<file path="src/rtl/audio_pkg.sv">
// Shared constants for the audio output path: default sample width and divider ratio,
// plus the PWM period helper (2^SAMPLE_W - 1).
package audio_pkg;

    localparam int SAMPLE_W_DEF = 4;
    localparam int CLK_DIV_DEF  = 1536;
    localparam int DIV_W        = 16;

    // One PWM period spans 2^w - 1 cycles so that full scale maps to "always high".
    function automatic int pwm_period(input int w);
        return (1 << w) - 1;
    endfunction

    localparam int PWM_PERIOD = pwm_period(SAMPLE_W_DEF);

endpackage

</file>
<file path="src/rtl/audio_tick.sv">
// Sample-rate divider: counts 0..CLK_DIV-1 and raises a one-cycle strobe in the last count.
// Shared by any audio block that needs the sample-period timebase.
module audio_tick
    import audio_pkg::*;
#(
    parameter int CLK_DIV = CLK_DIV_DEF
) (
    input  logic             clock,
    input  logic             reset,
    output logic             sample_ena,
    output logic [DIV_W-1:0] div_cnt
);

    localparam logic [DIV_W-1:0] DIV_LAST = DIV_W'(CLK_DIV - 1);

    logic [DIV_W-1:0] div_cnt_reg;
    logic [DIV_W-1:0] div_cnt_next;

    always_comb begin
        div_cnt_next = div_cnt_reg + DIV_W'(1);
        if (div_cnt_reg == DIV_LAST) begin
            div_cnt_next = '0;
        end
    end

    always_ff @(posedge clock) begin
        if (reset) begin
            div_cnt_reg <= '0;
        end else begin
            div_cnt_reg <= div_cnt_next;
        end
    end

    // Decoded straight from the counter, so a reset leaves no partial strobe behind.
    assign sample_ena = (div_cnt_reg == DIV_LAST);
    assign div_cnt    = div_cnt_reg;

endmodule

</file>
<file path="src/rtl/audio_dac_out.sv">
// 1-bit audio DAC back end: captures the mixed sample once per sample period and modulates it.
// Default is PWM; define AUDIO_SDM_EN to use a first-order sigma-delta modulator instead.
module audio_dac_out
    import audio_pkg::*;
#(
    parameter int CLK_DIV  = CLK_DIV_DEF,
    parameter int SAMPLE_W = SAMPLE_W_DEF
) (
    input  logic                clock,
    input  logic                reset,
    input  logic [SAMPLE_W-1:0] sample,
    input  logic                mute,
    output logic                sample_ena,
    output logic                audio_out,
    output logic [SAMPLE_W-1:0] active_sample
);

    localparam logic [SAMPLE_W-1:0] PWM_LAST = SAMPLE_W'(pwm_period(SAMPLE_W) - 1);

    logic [DIV_W-1:0]    div_cnt;
    logic [SAMPLE_W-1:0] pwm_cnt_reg;
    logic [SAMPLE_W-1:0] pwm_cnt_next;
    logic [SAMPLE_W-1:0] pending_reg;
    logic [SAMPLE_W-1:0] active_reg;
    logic [SAMPLE_W-1:0] active_next;
    logic                audio_reg;
    logic                audio_next;
    logic                capture;
    logic                pwm_wrap;

    audio_tick #(
        .CLK_DIV (CLK_DIV)
    ) u_tick (
        .clock      (clock),
        .reset      (reset),
        .sample_ena (sample_ena),
        .div_cnt    (div_cnt)
    );

    // The generator updates on the strobe edge, so its output is stable one cycle later.
    assign capture  = (div_cnt == '0);
    assign pwm_wrap = (pwm_cnt_reg == PWM_LAST);

    always_comb begin
        pwm_cnt_next = pwm_cnt_reg + SAMPLE_W'(1);
        if (pwm_wrap) begin
            pwm_cnt_next = '0;
        end
    end

    // Only reload at a period boundary; a same-cycle capture bypasses pending.
    always_comb begin
        active_next = active_reg;
        if (pwm_wrap) begin
            active_next = capture ? sample : pending_reg;
        end
    end

    always_ff @(posedge clock) begin
        if (reset) begin
            pwm_cnt_reg <= '0;
            pending_reg <= '0;
            active_reg  <= '0;
        end else begin
            pwm_cnt_reg <= pwm_cnt_next;
            active_reg  <= active_next;
            if (capture) begin
                pending_reg <= sample;
            end
        end
    end

`ifdef AUDIO_SDM_EN
    logic [SAMPLE_W-1:0] acc_reg;
    logic [SAMPLE_W:0]   sdm_sum;

    assign sdm_sum = {1'b0, acc_reg} + {1'b0, active_reg};

    always_comb begin
        audio_next = mute ? 1'b0 : sdm_sum[SAMPLE_W];
    end

    always_ff @(posedge clock) begin
        if (reset || mute) begin
            acc_reg <= '0;
        end else begin
            acc_reg <= sdm_sum[SAMPLE_W-1:0];
        end
    end
`else
    always_comb begin
        audio_next = mute ? 1'b0 : (pwm_cnt_reg < active_reg);
    end
`endif

    always_ff @(posedge clock) begin
        if (reset) begin
            audio_reg <= 1'b0;
        end else begin
            audio_reg <= audio_next;
        end
    end

    assign audio_out     = audio_reg;
    assign active_sample = active_reg;

endmodule

</file>
<file path="config.mk">
export PLATFORM = ihp-sg13g2
export DESIGN_NAME = audio_dac_out
export DESIGN_NICKNAME = d
export VERILOG_FILES = /design/src/rtl/audio_pkg.sv /design/src/rtl/audio_tick.sv /design/src/rtl/audio_dac_out.sv
export SDC_FILE = /design/constraint.sdc
export NUM_CORES = 1
export LEC_CHECK = 0
export ABC_AREA = 1
export BUFFER_PORTS_ARGS = -buffer_cell sg13g2_buf_2
export CAP_MARGIN = 20
export CORE_ASPECT_RATIO = 0.8
export CORE_MARGIN = 25
export CORE_UTILIZATION = 45
export CTS_CLUSTER_SIZE = 4
export DETAILED_ROUTE_END_ITERATION = 10
export GPL_ROUTABILITY_DRIVEN = 0
export GPL_TIMING_DRIVEN = 0
export PLACE_DENSITY = 0.65
export RECOVER_POWER = 50
export SYNTH_ARGS = -nofsm -noshare
export SYNTH_HDL_FRONTEND = slang
export SYNTH_SLANG_ARGS = --single-unit
</file>
<file path="constraint.sdc">
create_clock -name clock -period 3.3 [get_ports clock]
set_input_delay 0.165 -clock clock [delete_from_list [all_inputs] [get_ports clock]]
set_output_delay 0.165 -clock clock [all_outputs]
set_load 0.03 [all_outputs]
</file>
-- Word-level counts from Yosys, hierarchy flattened
Index checks and enable logic that the tools add are counted.
- $add $sub $neg: 2
- $lt $le $gt $ge: 1
- equal/unequal tests: 2
- mux-type cells: 1
- reductions and logical operators: 4
- operators by type and width (cell ; number):
    $add 16x1->16 const B ; 1
    $eq 16x11->1 const B ; 1
    $logic_not 16->1 ; 1
    $reduce_or 2->1 ; 3
    $add 4x1->4 const B ; 1
    $eq 4x4->1 const B ; 1
    $lt 4x4->1 ; 1
    $mux 4 ; 1
- register bits: 29
- output and inout bits: 6
- word-level logic and storage cells: 15

-- Depth between registers and ports, before layout
Gate-level depths: netlist of the first run.
- depth after elaboration: 2
- mapped depth: 10
- depth with buffers taken out: 10

-- Modules after synthesis
Synthesis of the first run repeated with hierarchy kept, for this count alone.
- cell total of the unflattened synthesis: 172
- area, all modules: 2647.2 µm²
- by module, submodules not included (module ; instances ; cells an instance ; area an instance (µm²) ; sequential area each (µm²)):
    audio_tick ; 1 ; 85 ; 1353.5 ; 783.8
    audio_dac_out ; 1 ; 87 ; 1293.7 ; 636.9

-- Worst setup path before layout of the first run
No wires, ideal clock.
- path kind: register -> register
- start: reg u_tick.div_cnt_reg[0] (netlist: u_tick.div_cnt[0])
- end: reg u_tick.div_cnt_reg[3] (netlist: u_tick.div_cnt[3])
- setup time: 0.125 ns
- data arrival time: 1.435 ns
- slack: 1.740 ns
- stages on the path, launching flop included: 11
- buffers on the path: 1
- period minus slack after synthesis: 1.560 ns
- path through: dfrbpq_1 nand2_2 nor3_2 nand4_1 nor3_2 inv_1 nor3_1 nor2_1 inv_1 buf_8 nor3_1
- cells in the longest elaborated chain, start to end: 2
- elaborated cells on any way between the ends: 3
- those cells by class: add/sub: 1; eq/ne: 1; reduce/logical: 1
- RTL lines (element ; line ; RTL):
    from (decl) ; audio_tick.sv:16 ; logic [DIV_W-1:0] div_cnt_reg;
    from (signal assigned) ; audio_tick.sv:30 ; div_cnt_reg <= div_cnt_next;
    $eq 16x11->1 ; -- ;
    net sample_ena ; audio_dac_out.sv:13 ; output logic sample_ena,
    $reduce_or 2->1 (no source line) ; -- ;
The timed path passes the listed nets, and every way through them passes these cells.
A chain may end at the register's enable or synchronous reset.

-- Worst setup path in the final report of the first run
- start: reg u_tick.div_cnt_reg[2] (netlist: u_tick.div_cnt[2])
- end: reg u_tick.div_cnt_reg[6] (netlist: u_tick.div_cnt[6])
- cells in the longest elaborated chain, start to end: 2
- elaborated cells on any way between the ends: 3
- those cells by class: add/sub: 1; eq/ne: 1; reduce/logical: 1
- RTL lines (element):
    parallel branches: the longest is 2 deep, another holds $add 16x1->16
Several ways; the timed one is not identified.

==> metrics.md, run 1 <==
| Metric | Value |
|---|---|
| Crit path kind | reg -> reg |
| H-tree Lvls | 3 |
| First-pass DRT Iterations | 4 |
| First-pass GRT wire length | 6490 um |
| Crit path max fanout | 8 |
| Drt total wl | 3830 um |
| Slew headroom | 88.5% |
| Vias | 1069 |
| TritonCTS Buffers | 9 |
| CTS resizes | 0 |
| # IOs | 13 |
| Dpl ws | 1.64 ns |
| Psw | 104 uW |
| # diodes | 0 |
| Final cell utilization of the core | 55.3% |
| Final worst slack | 1.55 ns |
| Total Routing Usage GR | under 10% |
| CP peak stage delay | 0.24 ns |
| Top cells by count, synth | nor2_1 (34), dfrbpq_1 (29), inv_1 (27), nor3_1 (20), nand2_1 (9) |
| Final net count | 215 |
| Sequential cell area fraction in the yosys report | 57.5% |
| Area share of the largest cell type after synthesis | 57.5% |
| Clock tree buffer depth | 2 |
| Synth area leader | dfrbpq_1 |
| CTS sink count | 29 |
| Final period util | 53.2% |
| Minimum clock period | 1.75 ns |
| Total grt overflow | 0 |
| Status | complete, no violations |
| Row cnt | 17 |
| Via density | 5.11 |
| Crit path max-delay cell type | nand4_1 |
| Final TNS setup | 0 ns |
| DRC | 0 |
| Leak pwr | 0.159 uW |
| Crit path cell chain | inv_2, nor3_1, nand4_1, nor3_2, inv_1, nor3_1, nor2_1, inv_1, buf_8, buf_1, nor3_1 |
| Initial Util | 46.8% |
| # Taps | 0 |
| Min-Delay Path Class | in -> reg |
| Ranking of synthesized cells by area | dfrbpq_1 (58%), nor2_1 (10%), nor3_1 (7.3%), inv_1 (6.0%), nand2_1 (2.6%) |
| Area Overhead vs Synth | 18.2% |
| Switching part of the total power | about 15% |
| Post-CTS setup buffer count | 0 |
| CP arrival | 1.85 ns |
| Cells after synthesis | around 160 |
| Latest clock arrival within the worst-skew pair | 0.22 ns |
| Largest net degree at the start of global routing | 9 |
| Hold Buf Count CTS | 0 |
| Buffers on Ports | 12 |
| Max reg flops | 16 |
| Hpwl dp | slightly above 3000 um |
| Setup crit start kind | register |
| Die ar. | 15400 sq um |
| Fillers | 289 |
| Chip Width | about 130 um |
| Max-cap violations | 0 |
| Worst-Margin Slew | 0.289 ns |
| Root buf cell | buf_4 |
| Worst Skew | 0.00258 ns |
| Clock Pin Slew Worst Setup and Hold Paths | 0.04 ns |
| PwrDens | 241 nW/um^2 |
| Syn Std Cell Area | 2470 sq um |
| TritonCTS clock tree | built |
| Synth warn | 1 |
| Per-cell routed wire length | approximately 18 um |
| Overall power | 704 uW |
| Clock share of power | 26.1% |
| Crit path capture type | register |
| Worst R2R Setup Slack | 1.55 ns |
| Vias in the first global route | 1121 |
| Yosys reg bits | 29 |
| Final setup viols | 0 |
| Initial antenna violation count | 0 |
| Logic pwr share | 4.1% |
| Top_reg_cell synth | dfrbpq_1 |
| WP data required | 3.39 ns |
| Final hold viol count | 0 |
| Height of the die | 116 um |
| Max Clk Rate | 570 MHz |
| Drt first-iter violations | 36 |
| Synth unique cells | 23 |
| Max-fanout violation count | 0 |
| Internal power | roughly 600 uW |
| VDD IR-drop max | roughly 2.4 mV |
| Fraction of layout instances using a drive strength above 1 | 11.5% |
| Final ANT Viol Nets | 0 |
| Seq pwr share | 69.8% |
| Core Region | between 5000 and 6000 sq um |
| RSZ-0062 raised after global routing | false |
| Mean Syn Cell Area | 15.8 sq um |
| Max-slew violation count | 0 |
| Critical path's most frequent cell | nor3_1 |
| Most common cell in the netlist | nor2_1 |
layout make-up:
type | count | area [sq um] | share of cell area [%]
clock buffers | 9 | 131 | 4.47
inverters | 28 | 154 | 5.28
plain buffers | 1 | 23.6 | 0.808
tie cells | 29 | 210 | 7.21
repair buffers | 13 | 107 | 3.67
multi-input cells | 97 | 856 | 29.3
clock inverters | 3 | 16.3 | 0.559
flip-flops and latches | 29 | 1420 | 48.7
cells by family after synthesis:
family                 synth area share [%]
AND/OR/NAND/NOR                        30.7
buffers and inverters                  7.20
AO/OA/AOI/OAI                          4.26
other                                 0.294
flip-flops                             57.5
power groups by stage:
stage,sequential (uW),clock (uW),combinational (uW)
finish,492,184,29.0
global route,492,208,34.0
CTS,492,189,28.8
detailed placement,497,0,28.6
global placement,496,0,27.2
floorplan,496,0,20.5
through the flow:
step / instances / cell area (sq um) / hold WS, ns
finish: 209 / 2920 / 0.0683
global route: 209 / 2920 / 0.0559
CTS: 209 / 2940 / 0.0600
detailed placement: 197 / 2790 / 0.274
global placement: 196 / 2780 / 0.270
floorplan: 184 / 2670 / 0.224
cell usage in the layout (no fill, tap or decap):
cell	count
nor3_1	21
nor2_1	34
nand3_1	1
and2_1	1
nor3_2	2
nand4_1	3
nand2_2	2
nor2b_1	3
nand3b_1	1
nand2_1	9
buf_1	6
dfrbpq_1	29
buf_8	1
a22oi_1	3
inv_2	1
buf_2	7
nand2b_2	1
nand2b_1	1
inv_1	30
buf_4	9
nor2b_2	1
and3_1	1
o21ai_1	4
nor4_1	5
a21oi_1	4
tiehi	29
critical path: cells and delay by family, from the launching register on:
kind	cells	cell delay [ns]
and+or+nand+nor	6	0.94
buffers and inverters	5	0.47
DFF	1	0.22
metal layers:
| layer | vias to the layer above | wire length [um] | track usage [%] |
|---|---|---|---|
| Metal1 | 607 | - | - |
| Metal2 | 449 | 2200 | 9.87 |
| Metal3 | 13 | 1570 | 5.84 |
| Metal4 | 0 | 56 | 0 |
| Metal5 | - | 0 | 0 |
worst paths after layout:
kind | from | cells past startpoint | end
setup / recovery | u_tick.div_cnt[2] | 11 | u_tick.div_cnt[6]
hold / removal | mute | 2 | audio_out
setup reg to reg | u_tick.div_cnt[2] | 11 | u_tick.div_cnt[6]
hold reg to reg | u_tick.div_cnt[0] | 1 | u_tick.div_cnt[0]
Power figures use the tool's default switching activity.
==> run 2, diff against run 1 <==
==> constraint.sdc (replaced) <==
create_clock -name clock -period 1.75 [get_ports clock]
set_input_delay 0.0875 -clock clock [delete_from_list [all_inputs] [get_ports clock]]
set_output_delay 0.0875 -clock clock [all_outputs]
set_load 0.03 [all_outputs]
==> run 2 against run 1 <==
Effect of this change:
- sequential share of layout area shrank 0.72 points
- critical path type unchanged
- routed wire length grew 1.5%
- clock-buffer cell count is the same
- global-route usage is essentially flat
- highest routed layer unchanged
==> metrics.md, run 2 (same netlist as run 1, synthesis figures left out) <==
| Metric | Value |
|---|---|
| TritonCTS Buffers | 9 |
| Final cell utilization of the core | 56.2% |
| Seq pwr share | a little over two thirds |
| Clock Pin Slew Worst Setup and Hold Paths | around 0.040 ns |
| Final setup viols | 0 |
| Final hold viol count | 0 |
| Psw | 197 uW |
| Root buf cell | buf_4 |
| Crit path capture type | register |
| TritonCTS clock tree | built |
| Worst Skew | 0.00258 ns |
| Row cnt | 17 |
| Switching part of the total power | 14.8% |
| Height of the die | 116 um |
| Largest net degree at the start of global routing | 9 |
| Vias | 1076 |
| Most frequent cells in the layout | nor2_1 (34), inv_1 (29), dfrbpq_1 (29), tiehi (29), nor3_1 (20) |
| WP data required | 1.85 ns |
| Core Region | 5270 sq um |
| Max reg flops | 16 |
| Max-slew violation count | 0 |
| Initial antenna violation count | 0 |
| H-tree Lvls | 3 |
| Routed Metal2 length | 2230 um |
| Chip Width | 133 um |
| Internal power | 1130 uW |
| Max-cap violations | 0 |
| Status | complete, no violations |
| Clock tree buffer depth | 2 |
| Hold WS | 0.0743 ns |
| Logic pwr share | 4.3% |
| CTS sink count | 29 |
| Initial Util | around 47% |
| Crit path kind | reg -> reg |
| Commonest non-fill, non-tap cell in the layout | nor2_1 |
| Die ar. | 15400 sq um |
| Setup crit start kind | register |
| Via density | 5.08 |
| Total Routing Usage GR | 3.83% |
| Min-Delay Path Class | in -> reg |
| Vias in the first global route | approximately 1100 |
| Drt first-iter violations | 48 |
| Worst-Margin Slew | 0.292 ns |
| Hpwl dp | about 3100 um |
| Final net count | 218 |
| Slew headroom | 88.4% |
| Crit path max fanout | 4 |
| Max-fanout violation count | 0 |
| DRC | 0 |
| Fraction of layout instances using a drive strength above 1 | 13.2% |
| # diodes | 0 |
| # IOs | 13 |
| Buffers on Ports | 12 |
| Routed wl Metal3 | 1580 um |
| Leak pwr | about 0.16 uW |
| Final period util | 90.0% |
| Drt total wl | 3890 um |
| Area Overhead vs Synth | 20.0% |
| Latest clock arrival within the worst-skew pair | 0.22 ns |
| Total grt overflow | 0 |
| Max Clk Rate | 635 MHz |
| First-pass DRT Iterations | 4 |
| Clock share of power | 26.0% |
| # Taps | 0 |
| PwrDens | 449 nW/um^2 |
| CP arrival | approximately 1.7 ns |
| First-pass GRT wire length | 6520 um |
| Per-cell routed wire length | about 18 um |
| VDD IR-drop max | 4.51 mV |
| Minimum clock period | 1.58 ns |
| Final ANT Viol Nets | 0 |
| DR WL Metal4 | about 76 um |
-- run 2: area by class of cell --
| class | instances | area (sq um) |
|---|---|---|
| fill | 286 | 2310 |
| multi-input combinational | 97 | 864 |
| inverter | 28 | 156 |
| clock buffer | 9 | 131 |
| clock inverter | 3 | 16.3 |
| timing repair buffer | 16 | 142 |
| buffer | 1 | 23.6 |
| sequential | 29 | 1420 |
| tie | 29 | 210 |
-- run 2: stage by stage --
step / total power, uW / area, sq um / TNS [ns] / instances / worst slack, ns
finish: 1330 / 2960 / 0 / 212 / 0.174
global route: 1390 / 2960 / -0.00107 / 212 / -0.00107
CTS: 1340 / 2950 / 0 / 210 / 0.0718
detailed placement: 990 / 2790 / 0 / 197 / 0.0873
global placement: 987 / 2780 / 0 / 196 / 0.265
floorplan: 973 / 2670 / 0 / 184 / 0.190
-- run 2: repair_timing --
| item | in CTS | in global routing |
|---|---|---|
| hold buffers | 1 | 0 |
| endpoints found under the setup margin | 0 | 8 |
| resized for setup | 0 | 2 |
| endpoints found under the hold margin | 1 | 0 |
| setup buffers | 0 | 2 |
-- run 2: path summary, 6_finish.rpt --
check                                  startpoint            endpoint  slack, ns  cells past startpoint
worst max-delay path            u_tick.div_cnt[2]  u_tick.div_cnt[15]       0.17                     10
worst min-delay path                    sample[3]      pending_reg[3]       0.07                      3
worst max register to register  u_tick.div_cnt[2]  u_tick.div_cnt[15]       0.17                     10
worst min register to register  u_tick.div_cnt[0]   u_tick.div_cnt[0]       0.28                      1
-- run 2: critical path, stage by stage (launching register included) --
cell and delay, ns:
dfrbpq_1 0.22, inv_2 0.05, nor3_2 0.15, nand4_1 0.14
buf_2 0.12, nor3_2 0.14, nand4_1 0.23, nor3_2 0.20
nand2_2 0.09, nand2b_2 0.04, nor2b_2 0.09
-- run 2: power groups by stage --
stage               clock (uW)  combinational [uW]  sequential [uW]
floorplan                    0                38.6              935
global placement             0                51.3              936
detailed placement           0                54.0              936
CTS                        357                55.6              927
global route               392                66.2              928
finish                     346                56.8              927
-- run 2: routing by layer --
metal	vias to the layer above	share of wire (%)	track usage, %
Metal2	449	57	9.93
Metal3	15	41	5.84
Metal4	0	2.0	0
Metal5	-	0	0
Metal1	612	-	-
==> run 3, diff against run 2 <==
--- a/config.mk
+++ b/config.mk
@@ -5,7 +5,6 @@
 export SDC_FILE = /design/constraint.sdc
 export NUM_CORES = 1
 export LEC_CHECK = 0
-export ABC_AREA = 1
 export BUFFER_PORTS_ARGS = -buffer_cell sg13g2_buf_2
 export CAP_MARGIN = 20
 export CORE_ASPECT_RATIO = 0.8
@@ -15,7 +14,6 @@
 export DETAILED_ROUTE_END_ITERATION = 10
 export GPL_ROUTABILITY_DRIVEN = 0
 export GPL_TIMING_DRIVEN = 0
-export PLACE_DENSITY = 0.65
 export RECOVER_POWER = 50
 export SYNTH_ARGS = -nofsm -noshare
 export SYNTH_HDL_FRONTEND = slang
==> run 3 against run 2 <==
Effect of this change:
- die area increased by 3.1%
- sequential cell count unchanged
- sequential power increased by 0.5%
- fmax increased by 6.8%
- first-iteration DRC count increased by 73%
- core utilization increased by 0.58 points
- global-route usage about the same
- worst setup slack improved by 0.10 ns
- clock power about the same
- area after synthesis increased by 5.3%
- synthesized cell count decreased by 3.8%
- critical path type unchanged
- largest cell class unchanged
- highest routed layer unchanged
==> metrics.md, run 3 <==
| Metric | Value |
|---|---|
| Crit-path leading delay family | simple AND/OR/NAND/NOR gates |
| Final setup viols | 0 |
| Chip Width | 135 um |
| Clock Pin Slew Worst Setup and Hold Paths | ~0.04 ns |
| Setup crit start kind | register |
| Final net count | 211 |
| VDD IR-drop max | 4.11 mV |
| Per-cell routed wire length | 19.8 um |
| Final worst slack | roughly 0.27 ns |
| Initial antenna violation count | 0 |
| Seq pwr share | approximately 69% |
| Min-Delay Path Class | in -> reg |
| Ranking of synthesized cells by area | dfrbpq_1 (55%), nor2_1 (6.4%), xnor2_1 (5.0%), nor4_1 (3.3%), xor2_1 (3.3%) |
| Crit path capture type | register |
| # Taps | 0 |
| TritonCTS Buffers | 9 |
| Fraction of layout instances using a drive strength above 1 | 9.27% |
| Largest net degree at the start of global routing | 9 |
| Metal3 Use GR | 6.07% |
| Vias in the first global route | 1134 |
| Most used routing layer | Metal2 |
| Top cells by count, synth | dfrbpq_1 (29), nor2_1 (23), inv_1 (10), nand2_1 (10) |
| Crit path max fanout | 8 |
| Height of the die | 118 um |
| Area share of the largest cell type after synthesis | 54.6% |
| Post-CTS setup buffer count | 0 |
| Mean Syn Cell Area | 17.3 sq um |
| Worst-Margin Slew | 0.340 ns |
| TritonCTS clock tree | built |
| Latest clock arrival within the worst-skew pair | roughly 0.21 ns |
| Clock tree buffer depth | 2 |
| CP arrival | about 1.6 ns |
| WP data required | 1.84 ns |
| Hpwl dp | 3230 um |
| Initial Util | approximately 48% |
| Switching part of the total power | 14.8% |
| Syn Std Cell Area | between 2000 and 3000 sq um |
| Crit path kind | reg -> reg |
| Die ar. | 15900 sq um |
| Drt first-iter violations | 83 |
| Crit path max-delay cell type | dfrbpq_1 |
| Fillers | 300 |
| PwrDens | 436 nW/um^2 |
| Most common cell in the netlist | dfrbpq_1 |
| Row cnt | 17 |
| Drt total wl | 4070 um |
| CP bufs+invs | 3 |
| Status | complete, no violations |
| Worst Skew | 0.00522 ns |
| Internal power | 1140 uW |
| Dpl ws | just under 0.3 ns |
| Synth area leader | dfrbpq_1 |
| Sequential cell area fraction in the yosys report | 54.6% |
| Max-fanout violation count | 0 |
| Slew headroom | between 80 and 90% |
| Clock share of power | 25.8% |
| Top_reg_cell synth | dfrbpq_1 |
| Cells after synthesis | 150 |
| Minimum clock period | 1.48 ns |
| # diodes | 0 |
| CP peak stage delay | about 0.26 ns |
| # IOs | 13 |
| Via density | 5.43 |
| RSZ-0062 raised after global routing | false |
| H-tree Lvls | 3 |
| Area Overhead vs Synth | 18.5% |
| First-pass DRT Iterations | 4 |
| Final TNS setup | 0 ns |
| Final period util | between 80% and 90% |
| Psw | 199 uW |
| Crit path cell chain | and4_1, buf_2, nand3_1, o21ai_1, buf_4, buf_1, nor2_1 |
| DRC | 0 |
| Core Region | 5430 sq um |
| Total grt overflow | 0 |
| Final hold viol count | 0 |
| Final ANT Viol Nets | 0 |
| First-pass GRT wire length | 6670 um |
| Synth warn | 1 |
| Yosys reg bits | 29 |
| Logic pwr share | 4.9% |
| Max Clk Rate | 678 MHz |
| Total Routing Usage GR | 3.81% |
| Max reg flops | 16 |
| Buffers on Ports | 12 |
| Root buf cell | buf_4 |
| Max-cap violations | 0 |
| Most frequent cells in the layout | dfrbpq_1 (29), tiehi (29), nor2_1 (23) |
| Metal2 GRT Util | 9.52% |
| Vias | approximately 1100 |
| Grt Metal4 use | 0.0287% |
| CTS sink count | 29 |
| Synth unique cells | 25 |
| Max-slew violation count | 0 |
| Leak pwr | approximately 0.16 uW |
run 3: cell types whose count changed after synthesis, moves of 3 or more:
| cell | previous run | this run |
|---|---|---|
| a21oi_1 | 4 | 7 |
| a22oi_1 | 3 | 0 |
| inv_1 | 27 | 10 |
| mux2_1 | 0 | 4 |
| nand3_1 | 1 | 8 |
| nor2_1 | 34 | 23 |
| nor3_1 | 20 | 2 |
| nor3_2 | 3 | 0 |
| nor4_1 | 5 | 8 |
| o21ai_1 | 4 | 9 |
| xnor2_1 | 0 | 9 |
| xor2_1 | 0 | 6 |
run 3: final cells by class:
type / count / area [sq um] / area share, %
inverters: 10 / 54.4 / 1.77
multi-input cells: 107 / 1090 / 35.3
repair buffers: 15 / 131 / 4.24
clock buffers: 9 / 131 / 4.24
tie cells: 29 / 210 / 6.83
flip-flops and latches: 29 / 1420 / 46.1
plain buffers: 3 / 30.8 / 1.00
clock inverters: 3 / 16.3 / 0.530
run 3: power by group through the flow:
stage	clock network [uW]	registers, uW	logic, uW
2_1_floorplan	0	938	47.3
3_3_place_gp	0	940	59.6
3_5_place_dp	0	941	63.8
4_1_cts	355	932	65.5
5_1_grt	391	933	74.9
6_report	346	932	65.4
run 3: final timing paths:
kind	start	endpoint	slack [ns]	cells after the start
hold / removal	reset	audio_out	0.04	2
hold reg to reg	active_sample[0]	active_sample[0]	0.31	2
setup reg to reg	u_tick.div_cnt[0]	u_tick.div_cnt[9]	0.27	7
setup / recovery	u_tick.div_cnt[0]	u_tick.div_cnt[9]	0.27	7
run 3: worst register-to-register path, delay by kind of cell (launching register included):
kind | cells | stage delay (ns)
flops | 1 | 0.26
compound gates | 1 | 0.20
simple gates | 3 | 0.47
buf+inv | 3 | 0.43
run 3: per-layer routing:
metal	up-vias	routed length [um]
Metal1	613	-
Metal2	481	2290
Metal3	19	1730
Metal4	0	53
Metal5	-	0
run 3: logic make-up after synthesis:
| group | count (synthesis) | share of synthesized area (%) |
|---|---|---|
| DFF | 29 | 54.6 |
| xor gates and xnor gates | 15 | 8.37 |
| buffers and inverters | 13 | 3.28 |
| other | 1 | 0.279 |
| and+or+nand+nor | 72 | 25.1 |
| muxes | 4 | 2.79 |
| AOI/OAI and AO/OA | 16 | 5.58 |
run 3: through the flow:
step,area [sq um],hold WS (ns),util [%],power (uW),cells
2_1_floorplan,2800,0.148,-,986,178
6_report,3080,0.0406,56.8,1340,205
3_5_place_dp,2930,0.217,53.9,1010,192
5_1_grt,3080,0.0205,56.8,1400,205
4_1_cts,3090,0.0290,56.9,1350,205
3_3_place_gp,2910,0.222,53.6,1000,190
run 3: what timing repair did:
action / CTS / global route
hold endpoints to repair: 1 / 0
hold buffers: 1 / 0
resized for setup: 0 / 0
